### src/rtl/uart_rx_frame.sv
`default_nettype none
// ============================================================================
// Module   : uart_rx_frame
// Purpose  : UART frame receiver. Oversamples the line at CLKS_PER_BIT clocks
//            per bit, samples each bit at its midpoint, and checks parity and
//            the stop bit.
// Ports    : clk        - clock, rising edge
//            rst_n      - asynchronous active-low reset
//            rx         - asynchronous serial input, idle high
//            rx_data    - last received data word (held until next rx_vld)
//            rx_vld     - one-cycle pulse when a frame completes
//            parity_err - parity mismatch for the reported frame
//            frame_err  - stop bit was sampled low for the reported frame
//            busy       - receiver is inside a frame (not IDLE)
// Revision : 1.0 - initial release
// ============================================================================
module uart_rx_frame #(
  parameter int CLKS_PER_BIT = 434,
  parameter int DATA_BITS    = 8,
  parameter int PARITY_EN    = 1,
  parameter int PARITY_ODD   = 0
) (
  input  logic                 clk,
  input  logic                 rst_n,
  input  logic                 rx,
  output logic [DATA_BITS-1:0] rx_data,
  output logic                 rx_vld,
  output logic                 parity_err,
  output logic                 frame_err,
  output logic                 busy
);

  localparam int            CW     = $clog2(CLKS_PER_BIT);
  localparam logic [CW-1:0] C_FULL = CW'(CLKS_PER_BIT - 1);
  localparam logic [CW-1:0] C_HALF = CW'(CLKS_PER_BIT / 2 - 1);
  localparam logic [2:0]    C_LAST = 3'(DATA_BITS - 1);
  localparam logic          C_ODD  = (PARITY_ODD != 0);
  localparam logic          C_PEN  = (PARITY_EN != 0);

  typedef enum logic [2:0] {
    IDLE   = 3'd0,
    START  = 3'd1,
    DATA   = 3'd2,
    PARITY = 3'd3,
    STOP   = 3'd4
  } state_t;

  state_t               state;
  logic [CW-1:0]        cnt;
  logic [2:0]           idx;
  logic [DATA_BITS-1:0] shreg;
  logic                 par_bit;
  logic                 rx_s1;
  logic                 rxs;
  logic                 rxs_d;
  logic [1:0]           warm;

  // The synchronizer and edge-detector flops come out of reset at 1, so a line
  // that is already low at release would look like a falling edge. Edges are
  // only honoured once every flop of the chain holds a real line sample.
  logic fall;
  assign fall = (warm == 2'd3) && rxs_d && !rxs;

  logic cnt_done;
  assign cnt_done = (cnt == C_FULL);

  always_ff @(posedge clk or negedge rst_n) begin
    if (!rst_n) begin
      rx_s1 <= 1'b1;
      rxs   <= 1'b1;
      rxs_d <= 1'b1;
      warm  <= 2'd0;
    end else begin
      rx_s1 <= rx;
      rxs   <= rx_s1;
      rxs_d <= rxs;
      if (warm != 2'd3) warm <= warm + 2'd1;
    end
  end

  always_ff @(posedge clk or negedge rst_n) begin
    if (!rst_n) begin
      state      <= IDLE;
      cnt        <= '0;
      idx        <= '0;
      shreg      <= '0;
      par_bit    <= 1'b0;
      rx_data    <= '0;
      rx_vld     <= 1'b0;
      parity_err <= 1'b0;
      frame_err  <= 1'b0;
      busy       <= 1'b0;
    end else begin
      rx_vld <= 1'b0;
      case (state)
        IDLE: begin
          if (fall) begin
            state <= START;
            cnt   <= '0;
            busy  <= 1'b1;
          end
        end
        START: begin
          cnt <= cnt + 1'b1;
          if (cnt == C_HALF) begin
            cnt <= '0;
            idx <= '0;
            if (!rxs) begin
              state <= DATA;
            end else begin
              // Line went back high before mid-bit: treat as a glitch.
              state <= IDLE;
              busy  <= 1'b0;
            end
          end
        end
        DATA: begin
          cnt <= cnt + 1'b1;
          if (cnt_done) begin
            cnt        <= '0;
            idx        <= idx + 3'd1;
            shreg[idx] <= rxs;
            if (idx == C_LAST) state <= C_PEN ? PARITY : STOP;
          end
        end
        PARITY: begin
          cnt <= cnt + 1'b1;
          if (cnt_done) begin
            cnt     <= '0;
            par_bit <= rxs;
            state   <= STOP;
          end
        end
        STOP: begin
          cnt <= cnt + 1'b1;
          if (cnt_done) begin
            // Leaving at mid-stop re-arms the edge detector in time for a
            // back-to-back start bit; results appear on the following cycle.
            cnt        <= '0;
            state      <= IDLE;
            busy       <= 1'b0;
            rx_vld     <= 1'b1;
            rx_data    <= shreg;
            frame_err  <= ~rxs;
            parity_err <= C_PEN & ((^shreg) ^ par_bit ^ C_ODD);
          end
        end
        default: begin
          state <= IDLE;
          busy  <= 1'b0;
        end
      endcase
    end
  end

endmodule
`default_nettype wire

### config.mk
export PLATFORM = ihp-sg13g2
export DESIGN_NAME = uart_rx_frame
export DESIGN_NICKNAME = d
export VERILOG_FILES = /design/src/rtl/uart_rx_frame.sv
export SDC_FILE = /design/constraint.sdc
export NUM_CORES = 1
export LEC_CHECK = 0
export BUFFER_PORTS_ARGS = -buffer_cell sg13g2_buf_4
export CAP_MARGIN = 20
export CORE_UTILIZATION = 40
export CTS_BUF_LIST = sg13g2_buf_4 sg13g2_buf_8 sg13g2_buf_16
export DETAILED_ROUTE_END_ITERATION = 10
export PLACE_DENSITY = 0.6
export REMOVE_ABC_BUFFERS = 1
export SLEW_MARGIN = 0
export SYNTH_ARGS = -nofsm -noshare
export SYNTH_HDL_FRONTEND = slang
export SYNTH_SLANG_ARGS = --single-unit
### constraint.sdc
create_clock -name clk -period 1.48 [get_ports clk]
set_input_delay 0.222 -clock clk [delete_from_list [all_inputs] [get_ports clk]]
set_output_delay 0.222 -clock clk [all_outputs]
set_load 0.03 [all_outputs]
==> metrics.md, run 1 <==
| Metric | Value |
|---|---|
| Number of port buffers | `14` |
| Total power | `2.61 mW` |
| Startpoint of the most critical register-to-register path | `cnt[7]` |
| Die outline height | `around 130 um` |
| Longest Clk Path Bufs | `2` |
| Share of the synthesized area in the top cell type | `0.533` |
| ANT cells | `0` |
| Library cell contributing the largest single delay on the critical path | `nor3_1` |
| Largest driver fanout on the critical path | `5` |
| Final worst path period share | `0.887` |
| Normalized max-slew margin | `0.889` |
| DRC violations left | `0` |
| Gr ovfl total | `0` |
| Synth Area per Inst | `~18 sq um` |
| R2R cell count | `6` |
| Status | `complete, no violations` |
| First-pass GRT wire length | `9350 um` |
| Clock tree from TritonCTS | `done` |
| Data arrival time of the critical path | `1430 ps` |
| Leading post-synthesis cells by cell area | `dfrbpq_1 53%, mux2_1 8.7%, xnor2_1 5.4%, o21ai_1 3.6%, a21oi_1 3.4%` |
| Top FF cell, synth | `dfrbpq_1` |
| Global-route usage over all layers | `0.0487` |
| Vias in the first global route | `between 1500 and 2000` |
| Number of buffers inserted by hold repair at cts | `0` |
| Vias after detailed routing | `approximately 1600` |
| Number of top-level pins | `15` |
| Detailed-route wire length per cell | `roughly 22 um` |
| Synth Warn # | `1` |
| Worst Tran Pin Value | `279 ps` |
| Clock share of power | `0.188` |
| Area enclosed by the die boundary | `around 17000 sq um` |
| Sort of element at the end of the critical path | `flip-flop` |
| Largest area contributor in the synthesized netlist | `dfrbpq_1` |
| IR Drop Worst-Case VDD | `around 4.4 mV` |
| Post-CTS setup buffer count | `0` |
| Sequential area share after synthesis | `0.533` |
| Distinct cell type count after synthesis | `25` |
| Die W | `around 130 um` |
| Critical Path RT | `1600 ps` |
| Cell types with the highest counts after synthesis | `41 x dfrbpq_1, 18 x mux2_1, 15 x o21ai_1` |
| Upper clock frequency limit | `around 760 MHz` |
| # nets final | `253` |
| P per Cell Area | `between 600 and 700 nW/um^2` |
| Clock-pin slew on the worst setup and hold paths | `~50 ps` |
| Routed Wire Length | `5720 um` |
| Final Hold Vio Count | `0` |
| Type of the worst min-delay path | `in2reg` |
| Maximum clock skew at final layout | `between 8 and 9 ps` |
| Startpoint kind of the worst setup timing path | `flip-flop` |
| RePlAce Congestion | `between 0.4 and 0.5` |
| Cell type with the highest occurrence count on the critical path | `buf_1` |
| Clock latency at the later pin of the worst-skew pair | `240 ps` |
| Endpoint, Worst Hold | `rx_s1` |
| Multi-input gate area in the final layout | `about 1600 sq um` |
| Tap Cells | `0` |
| Clock tree root buffer cell | `buf_4` |
| Pins over their fanout limit | `0` |
| Cell area after synthesis | `about 3800 sq um` |
| Max-cap violations | `0` |
| Combinational fraction of design power | `0.143` |
| Launch instance of the worst min-delay path | `rx` |
| Sequential share of power | `0.669` |
| Count of final setup violators | `0` |
| Detailed-router iteration count before antenna repair | `4` |
| Internal Pwr Total | `2.06 mW` |
| ANT nets after route | `0` |
| CP max stage delay | `about 250 ps` |
| Starting utilization of the core area | `0.414` |
| Count of fill cells added during filler insertion | `540` |
| Leakage power | `around 330 nW` |
| Register Area | `between 2000 and 2500 sq um` |
| Count leader, synth | `dfrbpq_1` |
| Gates resized, CTS repair | `0` |
| RSZ-0062 raised after global routing | `no` |
| Antenna violations before repair | `0` |
| CTS HTree Levels | `3` |
| Worst Path Class, Setup | `reg2reg` |
| Fraction of layout instances using a drive strength above 1 | `0.0980` |
| Pin count of the biggest net entering global routing | `9` |
| TritonCTS Buffers | `9` |
| Slack of the worst reg-to-reg path | `170 ps` |
| Iteration-0 DRC count of the detailed router | `76` |
| Row cnt | `25` |
| Number of instances in the synthesized netlist | `~210` |
| Clock tree sinks | `41` |
| Number of flip-flops and latches in the synthesized netlist | `between 40 and 50` |
| P_sw | `0.551 mW` |
| Placeable core region | `around 9100 sq um` |
| Crit path time final | `1310 ps` |
| Layout Cell Area excl Fill | `about 4200 sq um` |
| Worst Hold Path Cells | `2` |
| Switching fraction of total power | `0.211` |
| Post-placement cell area | `4070 sq um` |
| Post-detailed-placement half-perimeter wirelength | `between 4000 and 5000 um` |
| Cell breakdown of the critical path | `inv_1 -> nor3_1 -> buf_1 -> buf_1 -> nand4_1 -> mux2_1` |
| Area growth from synthesis to layout | `12.4%` |
| Vias per inst | `between 6 and 7` |
| Number of pins with negative max-slew slack in the final report | `0` |
| Capturing point of the worst reg2reg path | `par_bit` |
==> area by class of cell <==
cell class                      instances  area share
Multi-Input combinational cell        151       0.385
Timing Repair Buffer                   37      0.0878
Clock buffer                            9      0.0308
Clock inverter                          7     0.00899
Inverter                               10      0.0128
Sequential cell                        41       0.474
==> logic make-up (layout without fill, tap and decap cells) <==
| logic type | count (synthesis) | in the layout | share of synthesized area |
|---|---|---|---|
| flops | 41 | 41 | 0.533 |
| buf+inv | 19 | 63 | 0.0342 |
| simple gates | 79 | 79 | 0.187 |
| xor+xnor | 15 | 15 | 0.0578 |
| compound gates | 39 | 39 | 0.102 |
| mux | 18 | 18 | 0.0866 |
==> cells in the final DEF, fill, tap and decap left out, drive strengths merged, types with 7 or more instances in the layout <==
cell,n
mux2,18
nor2,14
nor3,14
nand2b,10
o21ai,15
inv,17
a21oi,14
dfrbpq,41
nand2,12
nor4,7
buf,46
xnor2,14
==> stage by stage <==
| stage | setup slack [ps] | util | setup TNS (ps) | instances | hold WS, ps |
|---|---|---|---|---|---|
| 6_report | 167 | 0.465 | 0 | 255 | 107 |
| 3_5_place_dp | 172 | 0.446 | 0 | 239 | 185 |
| 2_1_floorplan | -216 | - | -2910 | 202 | 184 |
| 3_3_place_gp | 187 | 0.446 | 0 | 239 | 185 |
| 5_1_grt | 46.5 | 0.465 | 0 | 255 | 72.5 |
| 4_1_cts | 149 | 0.465 | 0 | 255 | 94.5 |
==> state kept, by name, indices dropped and copies added, names as in the netlist <==
name and count:
cnt 9, rx_data 8, shreg 8, idx 3, state 3, warm 2
busy 1, frame_err 1, par_bit 1, parity_err 1, rx_s1 1, rx_vld 1
rxs 1, rxs_d 1
==> critical path: cells and delay by family, from the launching register on <==
| kind | cells | cell delay (ps) |
|---|---|---|
| buffers and inverters | 3 | 380 |
| muxes | 1 | 170 |
| DFF | 1 | 200 |
| and+or+nand+nor | 2 | 440 |
==> power by group through the flow <==
stage	Combinational, mW	Clock [mW]	Sequential [mW]
floorplan	0.258	0	1.76
global placement	0.374	0	1.77
detailed placement	0.371	0	1.77
CTS	0.374	0.513	1.75
global route	0.416	0.565	1.76
finish	0.373	0.491	1.75
==> how the worst max path moves through the flow <==
| stage | start | endpoint |
|---|---|---|
| global placement | cnt[0] | rx_data[6] |
| finish | cnt[7] | par_bit |
| floorplan | cnt[7] | rx_data[0] |
| detailed placement | cnt[0] | rx_data[2] |
| CTS | cnt[0] | rx_data[2] |
| global route | cnt[0] | parity_err |
==> routing by layer <==
metal   GRT usage  wire length, um
Metal5          0                0
Metal4          0              163
Metal3     0.0760             2480
Metal2      0.125             3080
(Power assumes the default switching activity.)
==> inputs of run 2 (changes only) <==
CORE_UTILIZATION = 38   (was 40)
PLACE_DENSITY = 0.58   (was 0.6)
SLEW_MARGIN = 20   (was 0)
==> run 2 against run 1 <==
Against the previous run: register-to-register slack worse by 80 ps; die area up 3.9%; worst hold slack improved by 4.3 ps; clock-buffer cell count unchanged; combinational power up 1%; first-iteration DRC count rose by 14%; core utilization is 0.97 points lower; sequential share of layout area decreased by 0.16 points; routed wire length grew 2.3%; clock power increased by 3%.
==> metrics.md, run 2 (synthesized netlist as in run 1, its figures left out) <==
| Metric | Value |
|---|---|
| R2R cell count | `6 (unchanged)` |
| Critical Path RT | `1580 ps (was 1600 ps)` |
| RSZ-0062 raised after global routing | `no (unchanged)` |
| Detailed-router iteration count before antenna repair | `4 (unchanged)` |
| Start point of the critical path | `state[0] (was cnt[7])` |
| RePlAce Congestion | `0.447 (was 0.453)` |
| Area growth from synthesis to layout | `12.8% (was 12.4%)` |
| Global-route usage over all layers | `0.0486 (was 0.0487)` |
| Sort of element at the end of the critical path | `flip-flop (unchanged)` |
| Highest-utilization routing layer at the global route stage | `Metal2 (unchanged)` |
| Area enclosed by the die boundary | `18100 sq um (was 17400 sq um)` |
| Flip-flop count of the largest register, all copies and words added | `9 (unchanged)` |
| Clock tree root buffer cell | `buf_4 (unchanged)` |
| Vias in the first global route | `1667 (was 1587)` |
| Internal Pwr Total | `2.06 mW (about the same)` |
| Crit path time final | `1390 ps (was 1310 ps)` |
| First-pass GRT wire length | `9680 um (was 9350 um)` |
| Slack of the worst reg-to-reg path | `90 ps (was 170 ps)` |
| Leakage power | `335 nW (was 326 nW)` |
| Type of the worst min-delay path | `in2reg (unchanged)` |
| Longest Clk Path Bufs | `2 (unchanged)` |
| ANT nets after route | `0 (unchanged)` |
| Clock latency at the later pin of the worst-skew pair | `240 ps (about the same)` |
| Worst Hold Path Cells | `2 (unchanged)` |
| Detailed-route wire length per cell | `22.8 um (was 22.4 um)` |
| CTS HTree Levels | `3 (unchanged)` |
| P_sw | `0.566 mW (was 0.551 mW)` |
| Cell breakdown of the critical path | `buf_1 -> o21ai_1 -> nand4_1 -> nor4_1 -> xnor2_1 -> nor3_1 (was inv_1 -> nor3_1 -> buf_1 -> buf_1 -> nand4_1 -> mux2_1)` |
| Max-cap violations | `0 (unchanged)` |
| Vias per inst | `6.18 (was 6.20)` |
| Clock share of power | `0.192 (was 0.188)` |
| Number of buffers inserted by hold repair at cts | `0 (unchanged)` |
| TritonCTS Buffers | `9 (unchanged)` |
| IR Drop Worst-Case VDD | `6.04 mV (was 4.36 mV)` |
| Routed Wire Length | `5850 um (was 5720 um)` |
| Gr ovfl total | `0 (unchanged)` |
| ANT cells | `0 (unchanged)` |
| Status | `complete, no violations (unchanged)` |
| Library cell contributing the largest single delay on the critical path | `nand4_1 (was nor3_1)` |
| Combinational fraction of design power | `0.144 (was 0.143)` |
| Vias after detailed routing | `1587 (was 1581)` |
| Switching fraction of total power | `0.215 (was 0.211)` |
| Metal2 Usage GRT | `0.117 (was 0.125)` |
| Die outline height | `135 um (was 132 um)` |
| DRC violations left | `0 (unchanged)` |
| Post-Route Setup TNS | `0 ps (unchanged)` |
| Row cnt | `25 (unchanged)` |
| Number of pins with negative max-slew slack in the final report | `0 (unchanged)` |
| Upper clock frequency limit | `718 MHz (was 762 MHz)` |
| Data arrival time of the critical path | `1490 ps (was 1430 ps)` |
| Pin count of the biggest net entering global routing | `9 (unchanged)` |
| Clock-pin slew on the worst setup and hold paths | `40 ps (was 50 ps)` |
| Number of port buffers | `14 (unchanged)` |
| Metal3 GRT Util | `0.0810 (was 0.0760)` |
| Launch instance of the worst min-delay path | `rx (unchanged)` |
| # nets final | `255 (was 253)` |
| Startpoint of the most critical register-to-register path | `state[0] (was cnt[7])` |
| Endpoint, Worst Hold | `rx_s1 (unchanged)` |
| Commonest non-fill, non-tap cells in the layout | `41 x dfrbpq_1, 24 x buf_1, 23 x buf_4, 18 x mux2_1, 17 x inv_1 (was 41 x dfrbpq_1, 23 x buf_4, 22 x buf_1, 18 x mux2_1, 17 x inv_1)` |
| Antenna violations before repair | `0 (unchanged)` |
| Clock tree from TritonCTS | `done (unchanged)` |
| Metal4 Track Usage GR | `0 (unchanged)` |
| Final worst path period share | `0.941 (was 0.887)` |
| Top Registers | `cnt (9), rx_data (8), shreg (8) (unchanged)` |
| Placeable core region | `9340 sq um (was 9120 sq um)` |
| Worst Tran Pin Value | `330 ps (was 279 ps)` |
| P per Cell Area | `618 nW/um^2 (was 617 nW/um^2)` |
| Number of top-level pins | `15 (unchanged)` |
| Post-CTS setup buffer count | `0 (unchanged)` |
| Tap Cells | `0 (unchanged)` |
| Largest register by flop count | `cnt (unchanged)` |
| Die W | `135 um (was 132 um)` |
| CP max stage delay | `330 ps (was 250 ps)` |
| Worst Path Class, Setup | `reg2reg (unchanged)` |
| Iteration-0 DRC count of the detailed router | `87 (was 76)` |
| Count of final setup violators | `0 (unchanged)` |
| Capturing point of the worst reg2reg path | `cnt[8] (was par_bit)` |
| Post-detailed-placement half-perimeter wirelength | `4380 um (was 4410 um)` |
| Largest driver fanout on the critical path | `7 (was 5)` |
| Utilization of the core after routing | `0.455 (was 0.465)` |
| Startpoint kind of the worst setup timing path | `flip-flop (unchanged)` |
| Starting utilization of the core area | `0.403 (was 0.414)` |
| Fraction of layout instances using a drive strength above 1 | `0.0973 (was 0.0980)` |
| Sequential share of power | `0.664 (was 0.669)` |
| Clock tree sinks | `41 (unchanged)` |
| Final Hold Vio Count | `0 (unchanged)` |
| Most frequent standard cell in the layout excluding fill and tap cells | `dfrbpq_1 (unchanged)` |
| Pins over their fanout limit | `0 (unchanged)` |
| Normalized max-slew margin | `0.868 (was 0.889)` |
| Maximum clock skew at final layout | `9.84 ps (was 8.10 ps)` |
==> run 2: worst max-delay path: cells and delay by family, from the launching register on <==
family	cells	cell delay [ps]
compound gates	1	130
xor+xnor	1	100
buf+inv	1	130
flops	1	230
simple gates	3	660
==> run 2: what timing repair did <==
item                       in CTS  in global routing
gates resized for setup         0                  1
setup endpoints to repair       0                  2
hold endpoints to repair        0                  0
==> run 2: metrics by stage <==
step | instance area [sq um] | std cells | power (mW) | hold slack (ps) | setup slack, ps
after global placement | 4080 | 241 | 2.14 | 188 | 88.6
final | 4250 | 257 | 2.63 | 111 | 87.7
after global routing | 4250 | 257 | 2.76 | 90.0 | 1.48
after CTS | 4250 | 257 | 2.65 | 100 | 93.9
after floorplan | 3700 | 202 | 2.02 | 184 | -216
after detailed placement | 4080 | 241 | 2.14 | 191 | 78.9
==> run 2: worst max path at each step <==
| stage | slack, ps | cells after the start | end |
|---|---|---|---|
| 2_1_floorplan | -220 | 4 | rx_data[0] |
| 4_1_cts | 90 | 6 | cnt[8] |
| 3_5_place_dp | 80 | 6 | cnt[8] |
| 5_1_grt | 1 | 6 | cnt[8] |
| 6_report | 90 | 6 | cnt[8] |
| 3_3_place_gp | 90 | 6 | cnt[8] |
==> run 2: layout make-up <==
| class | count | area (sq um) |
|---|---|---|
| inverter | 10 | 54.4 |
| multi-input combinational | 151 | 1630 |
| fill | 570 | 5090 |
| sequential | 41 | 2010 |
| clock inverter | 7 | 38.1 |
| clock buffer | 9 | 131 |
| timing repair buffer | 39 | 386 |
==> run 2: power groups by stage <==
stage                     clock network (mW)  registers (mW)  logic (mW)
after global routing                   0.578            1.76       0.417
after detailed placement                   0            1.76       0.376
final                                  0.504            1.75       0.378
after CTS                              0.527            1.74       0.377
after floorplan                            0            1.76       0.258
after global placement                     0            1.76       0.373
==> run 2: routing by layer <==
metal | vias to the layer above | share of wire | wire length [um]
Metal3 | 21 | 0.47 | 2760
Metal2 | 708 | 0.51 | 2980
Metal5 | - | 0 | 0
Metal4 | 0 | 0.019 | 109
Metal1 | 858 | - | -
==> inputs of run 3 (changes only) <==
SETUP_SLACK_MARGIN = 0.4   (was unset)
==> run 3 against run 2 <==
Against the previous run: core utilization grew 7.4 points; flip-flop and latch count is the same; critical endpoint is now rx_data[1]; final cell count grew 16%; critical path type unchanged.
==> metrics.md, run 3 (synthesized netlist as in run 1, its figures left out) <==
| Metric | Value |
|---|---|
| Minimum hold slack | `112 ps (was 111 ps)` |
| Pre-CTS WS | `78.9 ps (unchanged)` |
| Worst Path Class, Setup | `reg2reg (unchanged)` |
| Clock-pin slew on the worst setup and hold paths | `50 ps (was 40 ps)` |
| Number of pins with negative max-slew slack in the final report | `0 (unchanged)` |
| Post-route non-filler standard cell count | `298 (was 257)` |
| Utilization of the core after routing | `0.529 (was 0.455)` |
| Pins over their fanout limit | `0 (unchanged)` |
| P per Cell Area | `592 nW/um^2 (was 618 nW/um^2)` |
| Routed Wire Length | `7060 um (was 5850 um)` |
| DRC violations left | `0 (unchanged)` |
| Detailed-router iteration count before antenna repair | `4 (unchanged)` |
| First-pass GRT wire length | `10800 um (was 9680 um)` |
| Most frequent standard cell in the layout excluding fill and tap cells | `buf_1 (was dfrbpq_1)` |
| IR Drop Worst-Case VDD | `4.96 mV (was 6.04 mV)` |
| Capturing point of the worst reg2reg path | `rx_data[1] (was cnt[8])` |
| Endpoint, Worst Hold | `rx_s1 (unchanged)` |
| Number of buffers inserted by hold repair at cts | `0 (unchanged)` |
| Gr ovfl total | `0 (unchanged)` |
| Area enclosed by the die boundary | `18100 sq um (unchanged)` |
| Worst Tran Pin Value | `234 ps (was 330 ps)` |
| P_sw | `0.667 mW (was 0.566 mW)` |
| Clock tree root buffer cell | `buf_4 (unchanged)` |
| ANT cells | `0 (unchanged)` |
| Placeable core region | `9340 sq um (unchanged)` |
| Final worst path period share | `0.832 (was 0.941)` |
| CTS HTree Levels | `3 (unchanged)` |
| Final Hold Vio Count | `0 (unchanged)` |
| Sort of element at the end of the critical path | `flip-flop (unchanged)` |
| Switching fraction of total power | `0.228 (was 0.215)` |
| Top Registers | `cnt (9), rx_data (8), shreg (8) (unchanged)` |
| R2R cell count | `6 (unchanged)` |
| Pin count of the biggest net entering global routing | `9 (unchanged)` |
| Number of port buffers | `14 (unchanged)` |
| Crit path time final | `1230 ps (was 1390 ps)` |
| Count of fill cells added during filler insertion | `515 (was 570)` |
| Largest register by flop count | `cnt (unchanged)` |
| Clock tree from TritonCTS | `done (unchanged)` |
| Max-cap violations | `0 (unchanged)` |
| Die outline height | `135 um (unchanged)` |
| RePlAce Congestion | `0.447 (unchanged)` |
| Post-placement cell area | `4080 sq um (unchanged)` |
| Post-detailed-placement half-perimeter wirelength | `4380 um (unchanged)` |
| Clock share of power | `0.173 (was 0.192)` |
| Startpoint kind of the worst setup timing path | `flip-flop (unchanged)` |
| Area growth from synthesis to layout | `31.1% (was 12.8%)` |
| Fraction of layout instances using a drive strength above 1 | `0.279 (was 0.0973)` |
| RSZ-0062 raised after global routing | `yes (was no)` |
| Antenna violations before repair | `0 (unchanged)` |
| Tap Cells | `0 (unchanged)` |
| Vias per inst | `6.05 (was 6.18)` |
| Normalized max-slew margin | `0.907 (was 0.868)` |
| Post-Route Setup TNS | `0 ps (unchanged)` |
| Upper clock frequency limit | `813 MHz (was 718 MHz)` |
| Leakage power | `306 nW (was 335 nW)` |
| Number of top-level pins | `15 (unchanged)` |
| Min setup slack post-route | `249 ps (was 87.7 ps)` |
| Commonest non-fill, non-tap cells in the layout | `45 x buf_1, 33 x dfrbpq_1, 29 x buf_4, 18 x mux2_1 (was 41 x dfrbpq_1, 24 x buf_1, 23 x buf_4, 18 x mux2_1, 17 x inv_1)` |
| Clock tree sinks | `41 (unchanged)` |
| Global-route usage over all layers | `0.0540 (was 0.0486)` |
| Longest Clk Path Bufs | `2 (unchanged)` |
| Starting utilization of the core area | `0.403 (unchanged)` |
| Count of final setup violators | `0 (unchanged)` |
| Worst Hold Path Cells | `2 (unchanged)` |
| Detailed-route wire length per cell | `23.7 um (was 22.8 um)` |
| Die W | `135 um (unchanged)` |
| Layout Cell Area excl Fill | `4940 sq um (was 4250 sq um)` |
| Clock latency at the later pin of the worst-skew pair | `230 ps (was 240 ps)` |
| Type of the worst min-delay path | `in2reg (unchanged)` |
| Combinational fraction of design power | `0.228 (was 0.144)` |
| Largest driver fanout on the critical path | `7 (unchanged)` |
| # nets final | `296 (was 255)` |
| Iteration-0 DRC count of the detailed router | `150 (was 87)` |
| Total power | `2.93 mW (was 2.63 mW)` |
| Maximum clock skew at final layout | `9.65 ps (was 9.84 ps)` |
| TritonCTS Buffers | `9 (unchanged)` |
| Slack of the worst reg-to-reg path | `250 ps (was 90 ps)` |
| Launch instance of the worst min-delay path | `rx (unchanged)` |
| Startpoint of the most critical register-to-register path | `cnt[4] (was state[0])` |
| Critical Path RT | `1590 ps (was 1580 ps)` |
| Internal Pwr Total | `2.26 mW (was 2.06 mW)` |
| Data arrival time of the critical path | `1340 ps (was 1490 ps)` |
| ANT nets after route | `0 (unchanged)` |
| DP Cell Count | `241 (unchanged)` |
| Sequential share of power | `0.598 (was 0.664)` |
| Vias in the first global route | `1791 (was 1667)` |
| Flip-flop count of the largest register, all copies and words added | `9 (unchanged)` |
| Status | `complete, no violations (unchanged)` |
| Row cnt | `25 (unchanged)` |
| Vias after detailed routing | `1803 (was 1587)` |
[run 3: cell count changes in the layout (fill, tap and decap cells not counted), moves of 5 or more]
cell | before | now
nor4_1 | 7 | 2
buf_8 | 0 | 6
buf_1 | 24 | 45
nor3_2 | 1 | 11
dfrbpq_2 | 0 | 8
buf_4 | 23 | 29
buf_2 | 1 | 8
nor3_1 | 13 | 3
dfrbpq_1 | 41 | 33
nor4_2 | 0 | 5
[run 3: metal layers]
metal	global-route usage	routed length, um	vias to the layer above
Metal1	-	-	943
Metal5	0	28	-
Metal2	0.137	3690	799
Metal3	0.0839	2970	54
Metal4	0.00182	377	7
[run 3: power by group through the flow]
| stage | sequential, mW | clock [mW] | combinational (mW) |
|---|---|---|---|
| after CTS | 1.74 | 0.527 | 0.507 |
| after global routing | 1.76 | 0.579 | 0.720 |
| after global placement | 1.76 | 0 | 0.373 |
| final | 1.75 | 0.507 | 0.669 |
| after detailed placement | 1.76 | 0 | 0.376 |
| after floorplan | 1.76 | 0 | 0.258 |
[run 3: final cells by class]
type	count	area, sq um	share of cell area
sequential	41	2020	0.409
multi-input combinational	151	1820	0.367
timing repair buffer	80	876	0.177
clock buffer	9	131	0.0264
inverter	10	58.1	0.0117
clock inverter	7	38.1	0.00771
[run 3: how the worst max path moves through the flow]
stage	start	endpoint	cells past startpoint
floorplan	cnt[7]	rx_data[0]	4
global placement	state[0]	cnt[8]	6
detailed placement	state[0]	cnt[8]	6
CTS	cnt[4]	state[0]	6
global route	cnt[4]	rx_data[1]	6
finish	cnt[4]	rx_data[1]	6
[run 3: worst max-delay path, cell delays in order, from the launching register on]
cell and delay (ps):
dfrbpq_2 210, nand2b_1 90, nor3_2 210, nand4_1 220, buf_4 160, buf_4 90
mux2_1 130
[run 3: repair_timing]
item / 4_1_cts / 5_1_grt
setup endpoints to repair: 35 / 36
gates resized for setup: 34 / 25
pin swaps: 12 / 21
setup buffers: 25 / 16
